## src/rtl/cram_frame_loader.sv

```systemverilog
// Config-RAM frame loader: powers up the 16 row supplies, clears the 16x4 CRAM and writes 16-nibble frames row by row.
// Optional readback path compiled in with `define CRAM_FRAME_LOADER_RDBK_EN.
module cram_frame_loader #(
  parameter int WL_PULSE   = 3,
  parameter int CLR_CYCLES = 4,
  parameter int PWR_CYCLES = 8
) (
  input  logic        clk,
  input  logic        reset_b,
`ifdef CRAM_FRAME_LOADER_RDBK_EN
  input  logic [3:0]  bl_in,
  input  logic        start_rd,
  output logic [3:0]  rd_data,
  output logic        rd_valid,
`endif
  input  logic        start_clr,
  input  logic        start_wr,
  input  logic [3:0]  cfg_data,
  input  logic        cfg_valid,
  input  logic        cfg_last,
  output logic        cfg_ready,
  output logic [15:0] wl,
  output logic [15:0] pgate,
  output logic [15:0] cram_reset_b,
  output logic [15:0] vdd_cntl,
  output logic [3:0]  bl_out,
  output logic        bl_oe,
  output logic        prog,
  output logic        busy,
  output logic        done,
  output logic        err
);

  typedef enum logic [2:0] {
    S_PWR,
    S_IDLE,
    S_CLEAR,
    S_WAIT_D,
    S_SETUP,
    S_PULSE,
    S_HOLD
`ifdef CRAM_FRAME_LOADER_RDBK_EN
    , S_RDBK
`endif
  } state_t;

  localparam logic [7:0] PWR_LAST = 8'(PWR_CYCLES - 1);
  localparam logic [7:0] CLR_LAST = 8'(CLR_CYCLES - 1);
  localparam logic [7:0] WL_LAST  = 8'(WL_PULSE - 1);

  state_t      state_q, state_d;
  logic [7:0]  cnt_q, cnt_d;
  logic [3:0]  row_q, row_d;
  logic        last_q, last_d;
  logic [15:0] vdd_q, vdd_d;
  logic [15:0] crst_q, crst_d;
  logic [15:0] wl_q, wl_d;
  logic [3:0]  bl_out_q, bl_out_d;
  logic        bl_oe_q, bl_oe_d;
  logic        ready_q, ready_d;
  logic        prog_q, prog_d;
  logic        done_q, done_d;
  logic        err_q, err_d;
`ifdef CRAM_FRAME_LOADER_RDBK_EN
  logic [3:0]  rd_data_q, rd_data_d;
  logic        rd_valid_q, rd_valid_d;
`endif

  always_comb begin
    state_d  = state_q;
    cnt_d    = cnt_q;
    row_d    = row_q;
    last_d   = last_q;
    vdd_d    = vdd_q;
    crst_d   = crst_q;
    wl_d     = wl_q;
    bl_out_d = bl_out_q;
    bl_oe_d  = bl_oe_q;
    ready_d  = ready_q;
    prog_d   = prog_q;
    done_d   = 1'b0;
    err_d    = err_q;
`ifdef CRAM_FRAME_LOADER_RDBK_EN
    rd_data_d  = rd_data_q;
    rd_valid_d = 1'b0;
`endif
    case (state_q)
      S_PWR: begin
        vdd_d = 16'h0000;
        if (cnt_q == PWR_LAST) begin
          state_d = S_IDLE;
          cnt_d   = 8'd0;
        end else begin
          cnt_d = cnt_q + 8'd1;
        end
      end
      S_IDLE: begin
        if (start_clr) begin
          state_d = S_CLEAR;
          crst_d  = 16'h0000;
          cnt_d   = 8'd0;
          err_d   = 1'b0;
          prog_d  = 1'b1;
        end else if (start_wr) begin
          state_d = S_WAIT_D;
          row_d   = 4'd0;
          ready_d = 1'b1;
          err_d   = 1'b0;
          prog_d  = 1'b1;
        end
`ifdef CRAM_FRAME_LOADER_RDBK_EN
        else if (start_rd) begin
          state_d = S_RDBK;
          row_d   = 4'd0;
          wl_d    = 16'h0001;
          bl_oe_d = 1'b0;
          cnt_d   = 8'd0;
          err_d   = 1'b0;
          prog_d  = 1'b1;
        end
`endif
      end
      S_CLEAR: begin
        if (cnt_q == CLR_LAST) begin
          state_d = S_IDLE;
          crst_d  = 16'hFFFF;
          done_d  = 1'b1;
          cnt_d   = 8'd0;
        end else begin
          cnt_d = cnt_q + 8'd1;
        end
      end
      S_WAIT_D: begin
        // bl_out only changes here, while every word-line is low
        if (cfg_valid && ready_q) begin
          state_d  = S_SETUP;
          bl_out_d = cfg_data;
          last_d   = cfg_last;
          ready_d  = 1'b0;
          bl_oe_d  = 1'b1;
        end
      end
      S_SETUP: begin
        state_d = S_PULSE;
        wl_d    = 16'h0001 << row_q;
        cnt_d   = 8'd0;
      end
      S_PULSE: begin
        if (cnt_q == WL_LAST) begin
          state_d = S_HOLD;
          wl_d    = 16'h0000;
          cnt_d   = 8'd0;
        end else begin
          cnt_d = cnt_q + 8'd1;
        end
      end
      S_HOLD: begin
        bl_oe_d = 1'b0;
        row_d   = row_q + 4'd1;
        if (row_q == 4'd15) begin
          // a missing last marker still completes the frame, but keeps prog high
          state_d = S_IDLE;
          done_d  = 1'b1;
          err_d   = err_q | ~last_q;
          prog_d  = ~last_q;
        end else if (last_q) begin
          state_d = S_IDLE;
          err_d   = 1'b1;
        end else begin
          state_d = S_WAIT_D;
          ready_d = 1'b1;
        end
      end
`ifdef CRAM_FRAME_LOADER_RDBK_EN
      S_RDBK: begin
        if (cnt_q == WL_LAST) begin
          rd_data_d  = bl_in;
          rd_valid_d = 1'b1;
          cnt_d      = 8'd0;
          row_d      = row_q + 4'd1;
          if (row_q == 4'd15) begin
            state_d = S_IDLE;
            wl_d    = 16'h0000;
            done_d  = 1'b1;
          end else begin
            wl_d = wl_q << 1;
          end
        end else begin
          cnt_d = cnt_q + 8'd1;
        end
      end
`endif
      default: state_d = S_PWR;
    endcase
  end

  // Async reset drops every word-line immediately, even mid-pulse
  always_ff @(posedge clk or negedge reset_b) begin
    if (!reset_b) begin
      state_q  <= S_PWR;
      cnt_q    <= 8'd0;
      row_q    <= 4'd0;
      last_q   <= 1'b0;
      vdd_q    <= 16'hFFFF;
      crst_q   <= 16'hFFFF;
      wl_q     <= 16'h0000;
      bl_out_q <= 4'd0;
      bl_oe_q  <= 1'b0;
      ready_q  <= 1'b0;
      prog_q   <= 1'b1;
      done_q   <= 1'b0;
      err_q    <= 1'b0;
`ifdef CRAM_FRAME_LOADER_RDBK_EN
      rd_data_q  <= 4'd0;
      rd_valid_q <= 1'b0;
`endif
    end else begin
      state_q  <= state_d;
      cnt_q    <= cnt_d;
      row_q    <= row_d;
      last_q   <= last_d;
      vdd_q    <= vdd_d;
      crst_q   <= crst_d;
      wl_q     <= wl_d;
      bl_out_q <= bl_out_d;
      bl_oe_q  <= bl_oe_d;
      ready_q  <= ready_d;
      prog_q   <= prog_d;
      done_q   <= done_d;
      err_q    <= err_d;
`ifdef CRAM_FRAME_LOADER_RDBK_EN
      rd_data_q  <= rd_data_d;
      rd_valid_q <= rd_valid_d;
`endif
    end
  end

  assign cfg_ready    = ready_q;
  assign wl           = wl_q;
  assign pgate        = wl_q;
  assign cram_reset_b = crst_q;
  assign vdd_cntl     = vdd_q;
  assign bl_out       = bl_out_q;
  assign bl_oe        = bl_oe_q;
  assign prog         = prog_q;
  assign busy         = (state_q != S_IDLE);
  assign done         = done_q;
  assign err          = err_q;
`ifdef CRAM_FRAME_LOADER_RDBK_EN
  assign rd_data      = rd_data_q;
  assign rd_valid     = rd_valid_q;
`endif

endmodule

```

## config.mk

```make
export PLATFORM = ihp-sg13g2
export DESIGN_NAME = cram_frame_loader
export DESIGN_NICKNAME = d
export VERILOG_FILES = /design/src/rtl/cram_frame_loader.sv
export SDC_FILE = /design/constraint.sdc
export NUM_CORES = 1
export LEC_CHECK = 0
export BUFFER_PORTS_ARGS = -buffer_cell sg13g2_buf_4
export CAP_MARGIN = 10
export CELL_PAD_IN_SITES_DETAIL_PLACEMENT = 2
export CELL_PAD_IN_SITES_GLOBAL_PLACEMENT = 2
export CORE_MARGIN = 20
export CORE_UTILIZATION = 32
export CTS_CLUSTER_SIZE = 4
export DETAILED_ROUTE_END_ITERATION = 6
export PLACE_DENSITY_LB_ADDON = 0.15
export RECOVER_POWER = 100
export REMOVE_ABC_BUFFERS = 1
export SLEW_MARGIN = 20
export SYNTH_ARGS = -nofsm -noshare
export SYNTH_HDL_FRONTEND = slang
export SYNTH_SLANG_ARGS = --single-unit
```

## constraint.sdc

```tcl
create_clock -name clk -period 1.31 [get_ports clk]
set_input_delay 0.131 -clock clk [delete_from_list [all_inputs] [get_ports clk]]
set_output_delay 0.131 -clock clk [all_outputs]
set_load 0.01 [all_outputs]
```

==> results of run 1 <==
## cells by family (layout without fill, tap and decap cells)
| group | count (synthesis) | in the layout | share of synthesized area [%] |
|---|---|---|---|
| multiplexers | 9 | 9 | 3.764 |
| AO/OA/AOI/OAI | 50 | 50 | 11.33 |
| AND/OR/NAND/NOR | 105 | 105 | 22.50 |
| flip-flops | 43 | 43 | 48.56 |
| XOR/XNOR | 2 | 2 | 0.6692 |
| buffers and inverters | 83 | 154 | 13.17 |
## routing by layer
metal,vias to the layer above,track usage [%],share of wire (%)
Metal5,-,0,0
Metal4,0,0,0.88
Metal3,20,10.24,51
Metal2,997,13.58,48
Metal1,1111,-,-
## state kept, by name (all words and copies together), names as in the netlist
register,cells
err,1
vdd_cntl,1
state_q,3
bl_out,4
prog,1
last_q,1
bl_oe,1
cram_reset_b,1
row_q,4
pgate,16
done,1
cfg_ready,1
cnt_q,8
## worst register-to-register path: stages, from the launching register on
cell and delay [ns]:
sg13g2_dfrbpq_1 0.21, sg13g2_nor4_2 0.20, sg13g2_nand4_1 0.23, sg13g2_a21oi_2 0.17, sg13g2_buf_1 0.18, sg13g2_o21ai_1 0.08
## through the flow
stage	worst slack, ns	total power, W	std cells	hold slack (ns)	util, %
after floorplan	0.1923	0.003366	236	0.2280	-
after global placement	0.1613	0.004433	349	0.2741	40.67
after detailed placement	0.1421	0.004480	349	0.2791	40.67
after CTS	0.07956	0.005066	363	0.07601	41.87
after global routing	0.004447	0.005059	363	0.06367	39.59
final	0.09229	0.004750	363	0.08700	39.59
## final cells by class
class	count	area, um2
flip-flops and latches	43	2107
clock inverters	5	27.22
clock buffers	9	130.6
fillers	915	7958
inverters	27	147.0
repair buffers	113	1143
multi-input cells	166	1660
## Yosys cell counts (all sizes together)
library cell	n
a21o	7
nand2	20
nor2	22
a22oi	4
and4	2
or2	2
and2	2
o21ai	24
inv	27
and3	3
a21oi	15
mux2	9
dfrbpq	43
or4	2
nand4	4
nand3b	8
xnor2	2
nor2b	6
nand2b	7
nor3	10
nand3	9
nor4	8
buf	56
## report_power, final
part	internal, W	switching [W]	total, W
clock	0.000264	0.000313	0.000577
sequential	0.00229	0.000227	0.00252
combinational	0.000729	0.000925	0.00165
total	0.00328	0.00146	0.00475
## placed cells by master, fill, tap and decap left out, types with 8 or more instances in the layout
| cell | Yosys | layout |
|---|---|---|
| sg13g2_a21oi_1 | 14 | 14 |
| sg13g2_buf_1 | 54 | 67 |
| sg13g2_buf_4 | 0 | 18 |
| sg13g2_dfrbpq_1 | 43 | 43 |
| sg13g2_dlygate4sd2_1 | 0 | 34 |
| sg13g2_inv_1 | 27 | 32 |
| sg13g2_mux2_1 | 9 | 9 |
| sg13g2_nand2_1 | 20 | 20 |
| sg13g2_nand3_1 | 9 | 9 |
| sg13g2_nand3b_1 | 8 | 8 |
| sg13g2_nor2_1 | 21 | 21 |
| sg13g2_nor3_1 | 10 | 10 |
| sg13g2_o21ai_1 | 24 | 24 |
## worst paths after layout
path / start / end / slack (ns) / cells past startpoint
min: cfg_data[2] / bl_out[2] / 0.09 / 2
max: state_q[1] / busy / 0.09 / 5
max in group asynchronous: reset_b / cnt_q[3] / 0.48 / 3
max reg2reg: cnt_q[6] / pgate[3] / 0.11 / 5
min reg2reg: vdd_cntl[14] / vdd_cntl[14] / 0.29 / 1
min in group asynchronous: reset_b / row_q[3] / 0.27 / 1
==> results.md, run 1 <==
- STA classifies the critical path endpoint as a primary output.
- Wire segments on Metal3 add up to approximately 5300 um in the final route.
- Post-CTS repair changed the size of 0 cells.
- The fraction of final layout cells sized beyond drive strength 1 is under 10%.
- The classification of the worst-slack hold path is in2reg.
- The CTS clock-pin slew for the worst setup and hold paths is 0.05 ns.
- The run finished with clean final reports.
- The via count of the first global-routing pass is between 2000 and 2500.
- The number of clock buffers added by TritonCTS is 9.
- The total power density per cell area is 910.8 nW/um2.
- The floorplan step defined a core boundary enclosing 13170 um2.
- The highest net fanout along the worst path is 8.
- The fmax is roughly 0.82 GHz.
- Setup repair after global routing left no endpoint under its margin.
- Port buffering added 83 buffers.
- For this design, the sink count on the clock tree is 43.
- Yosys attributes the largest share of cell area to sg13g2_dfrbpq_1 (49%), sg13g2_buf_1 (9.0%), sg13g2_o21ai_1 (5.0%).
- The starting density of the core is 32.93%.
- The number of antenna violations at the first check in global routing came to 0.
- In this run, distinct cell masters in the synthesized netlist total 29.
- The floorplan has 30 rows.
- The routed length on Metal2 is 4967 um.
- The register area share after synthesis is 48.56%.
- For the pin with the worst max-slew slack, the measured transition is 0.3524 ns.
- The critical path is of the reg2out type.
- The number of remaining DRC errors is 0.
- The slowest stage of the critical path is the sg13g2_dfrbpq_1 cell.
- The clock reaches the later pin of the worst-skew pair after 0.24 ns.
- The count of pins over their slew limit is 0.
- The count of endpoints failing setup in the final report is 0.
- The total routing usage reported by global routing is 5.865%.
- The placed wire-length estimate after detailed placement is around 8400 um.
- Max-cap violations in this run came to 0.
- The worst-case clock buffer depth is 2.
- Summing every instance area after synthesis gives 4338 um2.
- The synthesis-to-finish area growth is 20.20%.
- The sum of buffers and inverters on the critical path is 4.
- After routing, the total negative slack on setup checks comes to 0 ns.
- The count of nets left with antenna violations once routing finished came out at 0.
- From left edge to right edge, the die measures 156.4 um.
- The flip-flop and latch count after synthesis is 43.
- The tightest slew margin relative to the limit is 85.94%.
- After detailed routing, the average wire length per cell comes to approximately 29 um.
- The number of well-tap cells placed is 0.
- The number of H-tree levels is 3.
- The TritonCTS clock tree is built.
- In the synthesized netlist, the number of instances is 292.
- In this run, post-CTS hold repair placed 0 buffers.
- The max-fanout violation count came to 0.
- Entering global routing, the biggest net connects 9 pins.
- Summed over all cells, the static leakage comes to 504.3 nW.
- After detailed routing, the number of vias per cell comes to 5.862.
- The number of buffers inserted to repair setup after CTS is 0.
- The final wirelength is 10350 um.
- The total placed instance area is roughly 5400 um2.
- The congestion estimate from routability-driven global placement came to 0.5770.
- The net count reported at finish is 370.
- The routed layout has between 2000 and 2500 vias.
- The data arrival time of the critical path is 1.09 ns.
- The DRC violation total after the first TritonRoute iteration is slightly above 80.
- Pin placement for this block handled 84 I/O pins.
- The maximum vdd drop is about 7.0 mV.
- The signal on the critical path passes through buf_2 -> inv_1 -> buf_1 -> nand2_1 -> buf_4.
- Of the post-synthesis cell area, the dominant cell type holds 48.56%.
- The maximum single-stage delay on the critical path is 0.23 ns.
- The mean area per synthesized cell is 14.86 um2.
- The required time of the critical path is between 1 and 1.5 ns.
- The clock root buffer is sg13g2_buf_4.
- The full die area is approximately 24000 um2.
- The family with the most delay on the worst path is buffers and inverters.
- The final cycle utilization of the critical path is 92.96%.
- The die is 156.4 um tall.
- The number of warning messages in the yosys log is 1.
- The summed area of non-filler cells in the final layout is 5215 um2.
- The Metal4 routed wirelength is 91 um.
- The total iterations of the first detailed-routing run is 4.
- The wire length of the first global-routing pass is 15780 um.
- Across the routed clock network, the largest skew measured is 0.006634 ns.
- The number of hold-slack violations in the final timing report is 0.
- The final critical delay including setup and external delays is ~1.2 ns.
- Summed over all layers, the global routing overflow is 0.
- STA classifies the critical path startpoint as a flop.
- The cell type with the highest aggregate area in the netlist is sg13g2_dfrbpq_1.
- 0 antenna diodes ended up in the layout.
Note: power is estimated with default switching activity, not from simulation.
==> inputs of run 2 (changes only) <==
--- a/config.mk
+++ b/config.mk
@@ -9,8 +9,9 @@
 export CAP_MARGIN = 10
 export CELL_PAD_IN_SITES_DETAIL_PLACEMENT = 2
 export CELL_PAD_IN_SITES_GLOBAL_PLACEMENT = 2
-export CORE_MARGIN = 20
+export CORE_MARGIN = 24
 export CORE_UTILIZATION = 32
+export CTS_CLUSTER_DIAMETER = 80
 export CTS_CLUSTER_SIZE = 4
 export DETAILED_ROUTE_END_ITERATION = 6
 export PLACE_DENSITY_LB_ADDON = 0.15
==> run 2 against run 1 <==
Sequential power about the same. Cell area increased by 0.24%. Utilization increased by 0.096 points. Critical path depth increased by 1. Largest power group unchanged. Worst setup slack improved by 0.060 ns.
==> results.md, run 2 (same netlist as run 1, synthesis figures left out) <==
- The run finished with clean final reports.
- STA classifies the critical path endpoint as a flop.
- The max-fanout violation count is 0.
- Setup repair after global routing left no endpoint under its margin.
- The total negative slack is 0 ns.
- The worst hold endpoint is bl_out[0].
- The HPWL after detailed placement is 8682 um.
- The number of remaining DRC errors is 0.
- The CTS clock-pin slew for the worst setup and hold paths is 0.05 ns.
- The number of standard-cell rows in the floorplan is 30.
- Between clock sinks in the finished design, the worst skew comes to 0.007123 ns.
- The required time of the critical path is ~1.4 ns.
- The number of antenna diodes is 0.
- The average detailed-routed wire length per instance is 28.70 um.
- TritonCTS built the clock tree.
- The number of H-tree levels is 3.
- The final cycle utilization of the critical path is about nine tenths.
- The startpoint of the worst register-to-register path is cnt_q[6].
- The via count is 2163.
- The via count of the first global-routing pass is 2530.
- In this run, CTS created clock tree buffers numbering 9.
- Global routing used between 10% and 20% of the available Metal3 tracks.
- The maximum vdd drop is 17.58 mV.
- The final wirelength is approximately 11000 um.
- From left edge to right edge, the die measures 164.4 um.
- The quantity of gates resized following cts is 0.
- The classification of the worst setup path is reg2reg.
- For the finished layout, the period the worst path requires is 1.157 ns.
- The busiest layer in global routing is Metal2.
- For flop-to-flop paths, the worst setup slack is 0.15 ns.
- The net count reported at finish is around 380.
- The clock root buffer is sg13g2_buf_4.
- Power spread over the standard cell area amounts to between 900 and 1000 nW/um2.
- In the routed layout, each cell is associated on average with a via count of 5.830.
- between 80 and 90 I/O pins were placed.
- Timing would allow up to 0.8641 GHz.
- In this run the remaining antenna-violating nets after routing total 0.
- In the global route stage, Metal2 resource usage came out at 12.07%.
- Global routing used 0% of the available Metal4 tracks.
- The clock sink total is 43.
- The tool flagged a number of max-cap violations equal to 0.
- The source of the worst hold timing path is cfg_data[0].
- The register with the most flip-flops in the layout has 16 of them.
- The number of cells after detailed placement is 353.
- The first detailed-routing pass ran for 4 iterations.
- The fraction of final layout cells sized beyond drive strength 1 is 5.930%.
- The most common cell after layout, fill and taps aside is sg13g2_buf_1.
- From bottom edge to top edge, the die measures approximately 160 um.
- The wire length of the first global-routing pass is 16620 um.
- The synthesis-to-finish area growth is 20.49%.
- The total global routing overflow is 0.
- The worst hold path was traced through 2 stages.
- Entering global routing, the biggest net connects 9 pins.
- The full die area is 27040 um2.
- During placement, the flow inserted port buffers numbering 83.
- Global routing consumed, over all layers together, under 10% of the routing resources.
- For this run, the number of standard cells in the final layout without fillers is approximately 370.
- The number of hold-slack violations in the final timing report is 0.
- Once the clock tree was built, the setup fixing pass inserted 0 buffers.
- Of all nets on the critical path, the largest fanout is 8.
- The count of hold-fix buffers inserted at cts is 0.
- In the layout the commonest cells are sg13g2_buf_1 (84), sg13g2_dfrbpq_1 (43), sg13g2_inv_1 (32).
- After the first detailed-routing iteration, the DRC count stood at 141.
- Counting along the longest clock path gives a buffer depth of 2.
- Summed over all cells, the static leakage comes to 504.5 nW.
- The design received a total of 0 well taps at floorplan.
- At the pin with the least slew margin, the transition time is 0.2443 ns.
- The tightest slew margin relative to the limit is 90.26%.
- The starting density of the core is 32.93%.
- The length in cells of the worst reg-to-reg path is 6.
- The area inside the core boundary is 13170 um2.
- The later pin in the worst-skew pair is clocked with a latency of roughly 0.24 ns.
- At the end of routability-driven placement, the weighted congestion stood at 0.5597.
- Data arrives at the worst endpoint at 1.27 ns.
- The number of antenna violations at the first check in global routing was 0.
- The number of filler cells placed in the layout is 914.
- The kind of start point of the critical path is a flop.
- The path class of the tightest hold or removal check is in2reg.
- The destination of the worst register-to-register timing path is pgate[4].
- The count of pins over their slew limit came to 0.
- The count of endpoints failing setup in the final report is 0.
run 2: cell count changes in the layout (fill, tap and decap cells not counted):
cell	delta
sg13g2_buf_4	-1
sg13g2_dlygate4sd1_1	-1
sg13g2_dlygate4sd2_1	-6
sg13g2_buf_1	+17
sg13g2_buf_2	-2
sg13g2_buf_8	+1
run 2: routing by layer:
layer | up-vias | wire [um] | share of wire (%)
Metal4 | 0 | 110 | 1.0
Metal2 | 1028 | 4799 | 45
Metal3 | 16 | 5739 | 54
Metal1 | 1119 | - | -
Metal5 | - | 0 | 0
run 2: worst max path at each step:
stage                from   endpoint  slack (ns)
2_1_floorplan    cnt_q[6]   cnt_q[1]        0.19
3_3_place_gp   state_q[1]  bl_out[2]        0.13
3_5_place_dp     cnt_q[6]   pgate[7]        0.13
4_1_cts          cnt_q[6]   pgate[7]        0.11
5_1_grt          cnt_q[6]   pgate[4]        0.03
6_report         cnt_q[6]   pgate[4]        0.15
run 2: critical path, stage by stage (launching register included):
cell	delay, ns
sg13g2_dfrbpq_1	0.22
sg13g2_nor4_2	0.20
sg13g2_nand4_1	0.21
sg13g2_a21oi_2	0.13
sg13g2_buf_1	0.12
sg13g2_buf_8	0.10
sg13g2_o21ai_1	0.06
run 2: metrics by stage:
step | util [%] | power, W | hold WS [ns] | instance area, um2 | worst slack, ns
5_1_grt | 39.68 | 0.005080 | 0.05904 | 5227 | 0.02738
2_1_floorplan | - | 0.003366 | 0.2280 | 3914 | 0.1923
6_report | 39.68 | 0.004745 | 0.08213 | 5227 | 0.1527
4_1_cts | 42.18 | 0.005078 | 0.07235 | 5556 | 0.1105
3_5_place_dp | 40.98 | 0.004491 | 0.2780 | 5398 | 0.1277
3_3_place_gp | 40.98 | 0.004457 | 0.2768 | 5398 | 0.1309
run 2: area by class of cell:
cell class                      count  area, um2  area share [%]
Sequential cell                    43       2107           40.30
Timing Repair Buffer              121       1156           22.11
Clock inverter                      5      27.22          0.5207
Inverter                           27      147.0           2.812
Clock buffer                        9      130.6           2.499
Multi-Input combinational cell    166       1660           31.76
run 2: power by group:
group | switching, W | internal (W)
combinational | 0.000921 | 0.000724
clock | 0.000315 | 0.000264
sequential | 0.000230 | 0.00229
